==> src/rtl/cpu_types_pkg.sv <==
// Shared CPU types: machine word, fetch-stage state encoding and fetch defaults.
package cpu_types_pkg;

   typedef logic [31:0] word_t;

   typedef enum logic [2:0] {BOOT, FETCH, SQUASH, HOLD, HALT} fetch_state_t;

   localparam word_t       PC_INIT_DEFAULT = 32'h0000_0000;
   localparam int unsigned PC_STEP_DEFAULT = 4;

   // Instruction addresses are word aligned; low byte-offset bits are dropped.
   function automatic word_t align_word(input word_t addr);
      return {addr[31:2], 2'b00};
   endfunction

endpackage

==> src/rtl/fetch_skid_buf.sv <==
// One-entry holding register for a fetched {instruction, next-pc} pair while IF/ID is stalled.
module fetch_skid_buf
   import cpu_types_pkg::*;
(
   input  logic  clk,
   input  logic  rst,
   input  logic  load,
   input  logic  clear,
   input  word_t instr_in,
   input  word_t npc_in,
   output logic  valid,
   output word_t instr,
   output word_t npc
);

   always_ff @(posedge clk) begin
      if (rst) begin
         valid <= 1'b0;
         instr <= '0;
         npc   <= '0;
      end else if (load) begin
         valid <= 1'b1;
         instr <= instr_in;
         npc   <= npc_in;
      end else if (clear) begin
         valid <= 1'b0;
      end
   end

endmodule

==> src/rtl/fetch_unit.sv <==
// Instruction-fetch stage: PC ownership, non-abortable imem requests, IF/ID write with skid
// buffering, redirect and halt handling.
module fetch_unit
   import cpu_types_pkg::*;
#(
   parameter word_t       PC_INIT = PC_INIT_DEFAULT,
   parameter int unsigned PC_STEP = PC_STEP_DEFAULT
) (
   input  logic        CLK,
   input  logic        RST,
   output logic        imemREN,
   output logic [31:0] imemaddr,
   input  logic        ihit,
   input  logic [31:0] imemload,
   input  logic        stall_i,
   input  logic        redirect_i,
   input  logic [31:0] redirect_addr_i,
   input  logic        halt_i,
   output logic        ifid_wen_o,
   output logic [31:0] ifid_instr_o,
   output logic [31:0] ifid_npc_o,
   output logic [31:0] pc_o
);

   fetch_state_t state_q, state_d;
   word_t        pc_q, pc_d;
   word_t        tgt_q, tgt_d;
   logic         halt_pend_q, halt_pend_d;

   word_t pc_inc;
   word_t redir_tgt;
   logic  buf_load, buf_clear, buf_valid;
   word_t buf_instr, buf_npc;

   assign pc_inc    = pc_q + word_t'(PC_STEP);
   assign redir_tgt = align_word(redirect_addr_i);
   assign pc_o      = pc_q;
   assign imemaddr  = pc_q;

   fetch_skid_buf u_skid (
      .clk      (CLK),
      .rst      (RST),
      .load     (buf_load),
      .clear    (buf_clear),
      .instr_in (imemload),
      .npc_in   (pc_inc),
      .valid    (buf_valid),
      .instr    (buf_instr),
      .npc      (buf_npc)
   );

   always_ff @(posedge CLK) begin
      if (RST) begin
         state_q     <= BOOT;
         pc_q        <= PC_INIT;
         tgt_q       <= '0;
         halt_pend_q <= 1'b0;
      end else begin
         state_q     <= state_d;
         pc_q        <= pc_d;
         tgt_q       <= tgt_d;
         halt_pend_q <= halt_pend_d;
      end
   end

   always_comb begin
      state_d      = state_q;
      pc_d         = pc_q;
      tgt_d        = tgt_q;
      halt_pend_d  = halt_pend_q;
      imemREN      = 1'b0;
      ifid_wen_o   = 1'b0;
      ifid_instr_o = '0;
      ifid_npc_o   = '0;
      buf_load     = 1'b0;
      buf_clear    = 1'b0;

      case (state_q)
         BOOT: begin
            state_d = FETCH;
            if (redirect_i) pc_d = redir_tgt;
            if (halt_i) state_d = HALT;
         end
         FETCH: begin
            imemREN = 1'b1;
            if (ihit) begin
               if (redirect_i) begin
                  pc_d = redir_tgt;
               end else if (halt_i || halt_pend_q) begin
                  state_d = HALT;
               end else begin
                  pc_d = pc_inc;
                  if (stall_i) begin
                     buf_load = 1'b1;
                     state_d  = HOLD;
                  end else begin
                     ifid_wen_o   = 1'b1;
                     ifid_instr_o = imemload;
                     ifid_npc_o   = pc_inc;
                  end
               end
            end else begin
               // The request cannot be withdrawn; remember the target until it returns.
               if (redirect_i) begin
                  tgt_d   = redir_tgt;
                  state_d = SQUASH;
               end
               if (halt_i) halt_pend_d = 1'b1;
            end
         end
         SQUASH: begin
            imemREN = 1'b1;
            if (redirect_i) tgt_d = redir_tgt;
            if (halt_i) halt_pend_d = 1'b1;
            if (ihit) begin
               pc_d    = redirect_i ? redir_tgt : tgt_q;
               state_d = (halt_pend_q || halt_i) ? HALT : FETCH;
            end
         end
         HOLD: begin
            if (redirect_i) begin
               buf_clear = 1'b1;
               pc_d      = redir_tgt;
               state_d   = FETCH;
            end else if (halt_i) begin
               buf_clear = 1'b1;
               state_d   = HALT;
            end else if (!stall_i && buf_valid) begin
               ifid_wen_o   = 1'b1;
               ifid_instr_o = buf_instr;
               ifid_npc_o   = buf_npc;
               buf_clear    = 1'b1;
               state_d      = FETCH;
            end
         end
         HALT: begin
            state_d = HALT;
         end
         default: begin
            state_d = BOOT;
         end
      endcase

      // Reset takes effect only at the edge, so hold the external interface quiet meanwhile.
      if (RST) begin
         imemREN      = 1'b0;
         ifid_wen_o   = 1'b0;
         ifid_instr_o = '0;
         ifid_npc_o   = '0;
      end
   end

endmodule

==> config.mk <==
export PLATFORM = asap7
export DESIGN_NAME = fetch_unit
export DESIGN_NICKNAME = d
export VERILOG_FILES = /design/src/rtl/cpu_types_pkg.sv /design/src/rtl/fetch_skid_buf.sv /design/src/rtl/fetch_unit.sv
export SDC_FILE = /design/constraint.sdc
export NUM_CORES = 1
export LEC_CHECK = 0
export BUFFER_PORTS_ARGS = -buffer_cell BUFx3_ASAP7_75t_R
export CAP_MARGIN = 15
export CELL_PAD_IN_SITES_DETAIL_PLACEMENT = 1
export CELL_PAD_IN_SITES_GLOBAL_PLACEMENT = 2
export CORE_MARGIN = 1
export CORE_UTILIZATION = 37
export CORNER = TC
export DETAILED_ROUTE_END_ITERATION = 8
export HOLD_SLACK_MARGIN = 15.0
export PLACE_DENSITY_LB_ADDON = 0.1
export SLEW_MARGIN = 10
export SYNTH_ARGS = -nofsm -noshare
export SYNTH_HDL_FRONTEND = slang
export SYNTH_SLANG_ARGS = --single-unit
export TNS_END_PERCENT = 100
==> constraint.sdc <==
# times in ps, capacitances in fF
create_clock -name CLK -period 869 [get_ports CLK]
set_input_delay 86.9 -clock CLK [delete_from_list [all_inputs] [get_ports CLK]]
set_output_delay 86.9 -clock CLK [all_outputs]
set_load 2 [all_outputs]
==> flow_summary.yaml, run 1 <==
synthesis:
  syn_area_per_cell_sq_um: 0.120
  syn_inst: 945
  synth.most_common_cell: "INVx1"
  synth_ff_type: "DFFHQNx1"
  syn_nets: 1015
  synth_top_area_share_pct: 34.1
  ys_top_cells_by_count: "INVx1, DFFHQNx1, BUFx2, OA211x2, AND2x2"
  yosys_warnings: 1
  yosys-top-cells-area: "DFFHQNx1, OA211x2, BUFx2, AND2x2, AO32x1"
  yosys.cell_types.count: 35
  yosysSeqAreaShare_pct: 34.1
  synth_area_leader_cell: "DFFHQNx1"
  ys_seq_elements: 133
  syn_area_sq_um: 114
  async_flop_share_pct: 0
final_layout:
  nNetsFinal: 1123
  utilization_pct: 44.6
  seqCellArea_sq_um: 38.8
  n_antenna_cell: 0
  fin_cells: 1194
  syn2layout_area_growth_pct: 18.7
  drive_gt1_share_pct: 47.1
  stdcell_area_sq_um: 135
  nFillCells: 1997
  multi_input_area_sq_um: 60.1
placement:
  dpl.hpwl_mm: 2.19
  post-place-ws_ps: 300
  dp.cells: 1160
  io_buffers: 197
  place_congestion: 0.548
  placed_area_sq_um: 127
worst_setup_path:
  crit_family: "simple AND/OR/NAND/NOR gates"
  cp_max_fo: 9
  crit_path_cell_trace: "OR5x1 -> OR4x1 -> OR4x1 -> OR3x1 -> AO32x1 -> AND2x4 -> BUFx3"
  slowest_stage: "OR5x1"
  critPathBufInv: 1
  arrival_ps: 524
  start_kind: "flip-flop"
  cpMostUsedCell: "OR4x1"
  crit_path_max_incr_delay_ps: 84
  critical_path_class: "reg2out"
  required_ps: 782
  cp-end-kind: "output port"
clock_tree:
  cts_max_path_buffers: 2
  cts_sinks: 133
  cts_setup_buffers: 0
  insertion_delay_ps: 87
  root_buffer: "BUFx4"
  postCtsHoldBufs: 0
  clk_pin_slew_ps: 21
  cts_inserted_buffers: 17
  cts_resized: 0
  cts_tree: "done"
  h-tree-depth: 4
die:
  io_pins: 200
  dieArea_sq_um: 381
  initial_core_util_pct: 37.6
  core_area_sq_um: 302
  die_h_um: 19.5
  die_w_um: 19.5
  rows: 64
timing:
  setup_tns_ps: 0
  setup_ws_ps: 258
  timing.slew.headroom_pct: 27.0
  finalCriticalPeriod_ps: 611
  finalCritPeriodShare_pct: 70.3
  setup-violations-final: 0
  whs_ps: 29.7
  max_freq_mhz: 1640
  worst_slew_pin_slew_ps: 233
  rsz0062_at_grt: "no"
  hold_viol_final: 0
  slew_viol_final: 0
  clock_skew_ps: 7.57
pwr:
  p_leak_nw: 139
  powerDensity_nw_per_um2: 6530
  peakVddDrop_uv: 1540
  finalPower_mw: 0.881
grt:
  grt_max_degree: 100
  grt_pass1_vias: 8470
  grt_overflow: 0
  grt_pass1_wl_mm: 4.77
  track_usage_pct: 9.92
outcome:
  status: "completed"
routing:
  drtIter0Drc: 241
  drt_first_pass_iters: 4
  drc_errors: 0
  postRouteAntennaNets: 0
  vias: 9333
  detail_route.vias_per_cell: 7.82
  wirelength_mm: 3.20
  wl_per_cell_um: 2.68
job:
  max-cap-violations: 0
min_path:
  worst_hold_path_type: "in2reg"
[final cells by class]
| cell class | count | share of cell area (%) |
|---|---|---|
| Timing Repair Buffer | 207 | 13.8 |
| Multi-Input combinational cell | 559 | 44.6 |
| Inverter | 135 | 4.39 |
| Tap cell | 128 | 2.77 |
| Clock inverter | 5 | 0.703 |
| Sequential cell | 133 | 28.8 |
| Clock buffer | 27 | 4.98 |
[layer usage]
| layer | routed length, um | GRT usage [%] | vias up |
|---|---|---|---|
| M1 | - | - | 3493 |
| M2 | 1460 | 25.1 | 5216 |
| M3 | 1390 | 17.8 | 487 |
| M4 | 233 | 3.02 | 135 |
| M5 | 121 | 2.74 | 2 |
| M6 | 0 | 0 | 0 |
| M7 | 0 | 0 | - |
[report_power, final]
group / switching [mW] / leakage [nW] / internal (mW)
Clock: 0.0851 / 11.1 / 0.169
Combinational: 0.188 / 98.4 / 0.154
Sequential: 0.0362 / 29.4 / 0.248
Total: 0.310 / 139 / 0.571
[kinds of logic (layout without fill, tap and decap cells)]
kind of cell,after synthesis,in the layout,synth area share (%)
buffers and inverters,253,374,13.0
AOI/OAI and AO/OA,294,294,30.8
and+or+nand+nor,245,245,19.2
xor gates and xnor gates,20,20,2.83
DFF,133,133,34.1
[state kept, by name, summed over array words and instances (netlist names)]
| signal | flops |
|---|---|
| u_skid.instr | 32 |
| u_skid.valid | 1 |
| halt_pend_q | 1 |
| state_q | 3 |
| tgt_q | 32 |
| imemaddr | 32 |
| u_skid.npc | 32 |
[worst paths after layout]
| kind | startpoint | to | slack, ps | cells after the start |
|---|---|---|---|---|
| setup / recovery | imemaddr[2] | ifid_npc_o[31] | 258 | 7 |
| hold / removal | redirect_addr_i[19] | tgt_q[19] | 30 | 2 |
| setup reg to reg | state_q[2] | tgt_q[20] | 350 | 7 |
| hold reg to reg | tgt_q[0] | imemaddr[0] | 61 | 2 |
[cell usage in the layout (no fill, tap or decap), types with 23 or more instances in the layout]
master    Yosys  routed
AO32x1       53      53
DFFHQNx1    133     133
BUFx3         2     204
AO21x1       46      46
INVx1       135     134
OA211x2     100     100
OR2x2        38      38
OR3x1        23      23
NAND2x1      62      62
AND2x2       76      76
Note: power is estimated with default switching activity, not from simulation.
==> run 2: changes to the inputs <==
Settings changed: CORE_UTILIZATION 37 to 35.
Clock period 869 ps to 630 ps, I/O delays scaled along.
==> run 2 against run 1 <==
Design area up 0.50%. Final cell count is 2.7% higher. Clock power grew 24%. Global-route usage decreased by 0.37 points. Critical path depth is 1 higher. Non-clock buffer count up 30. Die area rose by 5.1%. Count of clock-buffer cells in the layout decreased by 3. Power grew 34%. Critical endpoint unchanged. Largest power group unchanged.
==> flow_summary.yaml, run 2 (same netlist as run 1, synthesis figures left out) <==
outcome:
  status: "completed"
worst_setup_path:
  required_ps: 567
  r2r-end: "tgt_q[11]"
  worstRegToRegCells: 7
  r2r_slack_ps: 190
  r2r-start: "state_q[2]"
  arrival_ps: 497
  crit_path_max_incr_delay_ps: 73
  critical_path_class: "reg2out"
  slowest_stage: "OR4x1"
  cp_max_fo: 9
  start_kind: "flip-flop"
  cp-end-kind: "output port"
  crit_path_cell_trace: "OR5x1 -> BUFx3 -> OR4x1 -> OR4x1 -> OR3x1 -> AO32x1 -> AND2x4 -> BUFx3"
placement:
  place_congestion: 0.531
  io_buffers: 197
  dpl.hpwl_mm: 2.16
timing:
  hold_viol_final: 0
  finalCritPeriodShare_pct: 88.9
  worst_slew_pin_slew_ps: 250
  setup-violations-final: 0
  finalCriticalPeriod_ps: 560
  max_freq_mhz: 1790
  setup_tns_ps: 0
  clock_skew_ps: 6.20
  timing.slew.headroom_pct: 21.7
  slew_viol_final: 0
  rsz0062_at_grt: "no"
clock_tree:
  postCtsHoldBufs: 30
  cts_sinks: 133
  cts_max_path_buffers: 2
  cts_inserted_buffers: 17
  cts_setup_buffers: 0
  root_buffer: "BUFx4"
  clk_pin_slew_ps: 17
  insertion_delay_ps: 86
  cts_resized: 0
  h-tree-depth: 4
  cts_tree: "done"
pwr:
  combPwrFrac_pct: 40.1
  seq_power_share_pct: 33.2
  powerDensity_nw_per_um2: 8700
  p_leak_nw: 139
  p_switching_mw: 0.418
  peakVddDrop_uv: 2140
  swShare_pct: 35.5
  p_clk_share_pct: 26.7
  internal_power_mw: 0.761
grt:
  track_usage_pct: 9.56
  grt_pass1_vias: 8529
  grt_pass1_wl_mm: 4.80
  grt_max_degree: 111
  grt_overflow: 0
die:
  dieArea_sq_um: 401
  rows: 66
  initial_core_util_pct: 35.5
  die_w_um: 20.0
  core_area_sq_um: 320
  io_pins: 200
  die_h_um: 20.0
routing:
  drtIter0Drc: 228
  detail_route.vias_per_cell: 7.63
  postRouteAntennaNets: 0
  wl_per_cell_um: 2.63
  drt_first_pass_iters: 4
  wirelength_mm: 3.23
  drc_errors: 0
  vias: 9353
final_layout:
  utilization_pct: 42.3
  layout_common_cells: "BUFx3, INVx1, DFFHQNx1"
  nNetsFinal: 1153
  syn2layout_area_growth_pct: 19.2
  drive_gt1_share_pct: 48.4
  n_antenna_cell: 0
  mostFrequentLayoutCell: "BUFx3"
  nFillCells: 2083
min_path:
  hold_depth: 3
  worst_hold_path_type: "in2reg"
  min-delay-start: "halt_i"
  worstHoldEndpoint: "halt_pend_q"
job:
  max-cap-violations: 0
-- run 2: cell types whose count changed in the layout (fill, tap and decap cells not counted), sizes merged --
cell and delta:
INV +3, CKINVDC -2, BUF +27
-- run 2: worst max path at each step --
stage,end,startpoint
floorplan,ifid_npc_o[31],imemaddr[5]
global placement,ifid_npc_o[31],imemaddr[5]
detailed placement,ifid_npc_o[31],imemaddr[5]
CTS,ifid_npc_o[31],imemaddr[5]
global route,ifid_npc_o[31],imemaddr[5]
finish,ifid_npc_o[31],imemaddr[5]
-- run 2: area by class of cell --
type	instances	area [sq um]	area share, %
multi-input combinational	559	60.1	44.4
sequential	133	38.8	28.6
timing repair buffer	237	20.5	15.1
inverter	135	5.92	4.37
clock buffer	24	5.88	4.34
tap	132	3.85	2.84
clock inverter	6	0.510	0.377
-- run 2: routing by layer --
metal / GRT usage, % / wire, um / up-vias
M7: 0 / 0 / -
M6: 0 / 0 / 0
M4: 2.33 / 177 / 120
M2: 24.1 / 1510 / 5241
M1: - / - / 3551
M5: 2.53 / 108 / 0
M3: 17.8 / 1440 / 441
-- run 2: metrics by stage --
stage	power (mW)	setup slack [ps]	hold slack [ps]	cell area [sq um]	instances
after global routing	1.22	49.2	18.3	136	1226
after global placement	0.871	161	60.1	127	1166
after floorplan	0.777	224	58.6	114	945
after detailed placement	0.872	160	60.7	127	1166
final	1.18	70.1	21.8	136	1226
after CTS	1.19	66.2	20.0	136	1226
-- run 2: worst max-delay path, delay by kind of cell, from the launching register on --
family	cells	cell delay (ps)
AO/OA/AOI/OAI	1	36
buffers and inverters	2	49
flip-flops	1	67
AND/OR/NAND/NOR	5	253
-- run 2: power by group through the flow --
| stage | registers [mW] | clock network [mW] | logic, mW |
|---|---|---|---|
| floorplan | 0.384 | 0 | 0.394 |
| global placement | 0.401 | 0 | 0.470 |
| detailed placement | 0.401 | 0 | 0.471 |
| CTS | 0.392 | 0.318 | 0.476 |
| global route | 0.395 | 0.326 | 0.497 |
| finish | 0.392 | 0.315 | 0.472 |
==> run 3: changes to the inputs <==
Settings changed: CELL_PAD_IN_SITES_DETAIL_PLACEMENT 1 to 0, CELL_PAD_IN_SITES_GLOBAL_PLACEMENT 2 to 1, CORE_UTILIZATION 35 to 43.
==> run 3 against run 2 <==
Worst hold slack better by 0.80 ps. Clock skew rose by 0.13 ps. First-iteration DRC count down 5.3%. Design area decreased by 0.20%. Count of clock-buffer cells in the layout up 3. Fmax is 2.7% lower. Sequential cell count stayed put. Die area down 17%. Global-route usage up 1.0 points. Register-to-register slack lost 4 ps. Highest routed layer unchanged.
==> flow_summary.yaml, run 3 (same netlist as run 1, synthesis figures left out) <==
clock_tree:
  cts_setup_buffers: 0
  cts_sinks: 133
  insertion_delay_ps: 85
  cts_tree: "done"
  root_buffer: "BUFx4"
  clk_pin_slew_ps: 16
  cts_resized: 0
  cts_inserted_buffers: 17
  h-tree-depth: 4
  cts_max_path_buffers: 2
  postCtsHoldBufs: 30
placement:
  post-place-ws_ps: 128
  placed_area_sq_um: 127
  dpl.hpwl_mm: 2.03
  place_congestion: 0.560
  io_buffers: 197
  dp.cells: 1155
worst_setup_path:
  arrival_ps: 512
  crit_family: "simple AND/OR/NAND/NOR gates"
  crit_path_max_incr_delay_ps: 80
  critPathBufInv: 1
  crit_path_cell_trace: "OR5x1 -> OR4x1 -> OR4x1 -> OR3x1 -> AO32x1 -> AND2x4 -> BUFx3"
  cp-end-kind: "output port"
  start_kind: "flip-flop"
  crit_path_start: "imemaddr[2]"
  critical_path_class: "reg2out"
  cp_max_fo: 9
  r2r_slack_ps: 186
  cp-endpoint: "ifid_npc_o[31]"
  cpMostUsedCell: "OR4x1"
  worstRegToRegCells: 6
  r2r-start: "state_q[2]"
  cp.depth: 7
  required_ps: 567
  r2r-end: "tgt_q[15]"
  slowest_stage: "OR4x1"
timing:
  clock_skew_ps: 6.33
  slew_viol_final: 0
  rsz0062_at_grt: "no"
  hold_viol_final: 0
  timing.slew.headroom_pct: 23.4
  max_freq_mhz: 1740
  worst_slew_pin_slew_ps: 245
  finalCritPeriodShare_pct: 91.3
  whs_ps: 22.6
  finalCriticalPeriod_ps: 575
  setup_ws_ps: 54.5
  setup-violations-final: 0
  setup_tns_ps: 0
pwr:
  peakVddDrop_uv: 2900
  powerDensity_nw_per_um2: 8630
  p_leak_nw: 139
routing:
  drt_first_pass_iters: 4
  detail_route.vias_per_cell: 7.60
  drc_errors: 0
  drtIter0Drc: 216
  route.m4.wl_um: 265
  dr_wl_m3_mm: 1.32
  postRouteAntennaNets: 0
  wl_per_cell_um: 2.48
  vias: 9255
  wirelength_mm: 3.01
  drt-m2-wl_mm: 1.32
die:
  dieArea_sq_um: 333
  io_pins: 200
  core_area_sq_um: 258
  rows: 59
  die_h_um: 18.3
  die_w_um: 18.3
  initial_core_util_pct: 44.0
final_layout:
  seqCellArea_sq_um: 38.8
  nFillCells: 1458
  syn2layout_area_growth_pct: 19.0
  stdcell_area_sq_um: 135
  layout_common_cells: "BUFx3, INVx1, DFFHQNx1"
  drive_gt1_share_pct: 48.7
  n_antenna_cell: 0
  nNetsFinal: 1156
  fin_cells: 1217
  multi_input_area_sq_um: 60.1
  mostFrequentLayoutCell: "BUFx3"
min_path:
  worst_hold_path_type: "in2reg"
  hold_depth: 3
job:
  max-cap-violations: 0
grt:
  grt_pass1_wl_mm: 4.52
  track_usage_pct: 10.6
  grt_overflow: 0
  grt_pass1_vias: 8196
  grt_max_degree: 111
outcome:
  status: "completed"
==> run 3: how the worst min path moves through the flow <==
| stage | startpoint | end |
|---|---|---|
| detailed placement | tgt_q[1] | tgt_q[1] |
| CTS | halt_i | halt_pend_q |
| global route | halt_i | halt_pend_q |
| floorplan | tgt_q[0] | tgt_q[0] |
| global placement | tgt_q[0] | tgt_q[0] |
| finish | halt_i | halt_pend_q |
==> run 3: routing by layer <==
| metal | part of all wire, % | vias to the layer above | GRT usage, % |
|---|---|---|---|
| M1 | - | 3559 | - |
| M6 | 0 | 0 | 0 |
| M4 | 8.8 | 121 | 3.27 |
| M3 | 44 | 581 | 18.6 |
| M5 | 3.3 | 0 | 2.86 |
| M7 | 0 | - | 0 |
| M2 | 44 | 4994 | 27.2 |
==> run 3: worst register-to-register path, stage by stage (launching register included) <==
cell and delay (ps):
DFFHQNx1 90, INVx1 49, OR3x1 58, OA211x2 62
NAND2x1 21, BUFx3 67, OA211x2 83
==> run 3: layout make-up <==
cell class	count	share of cell area (%)
sequential	133	28.7
tap	118	2.54
clock inverter	5	0.356
multi-input combinational	559	44.5
clock buffer	27	4.23
inverter	135	4.38
timing repair buffer	240	15.4
==> run 3: report_power, final <==
group	leakage, nW	internal (mW)	switching (mW)	total (mW)
sequential	29.4	0.343	0.0489	0.391
combinational	101	0.215	0.258	0.473
clock	9.17	0.193	0.111	0.303
total	139	0.750	0.417	1.17
==> run 3: metrics by stage <==
step	util [%]	power [mW]
floorplan	-	0.777
global placement	49.2	0.867
detailed placement	49.2	0.867
CTS	52.4	1.17
global route	52.4	1.20
finish	52.4	1.17
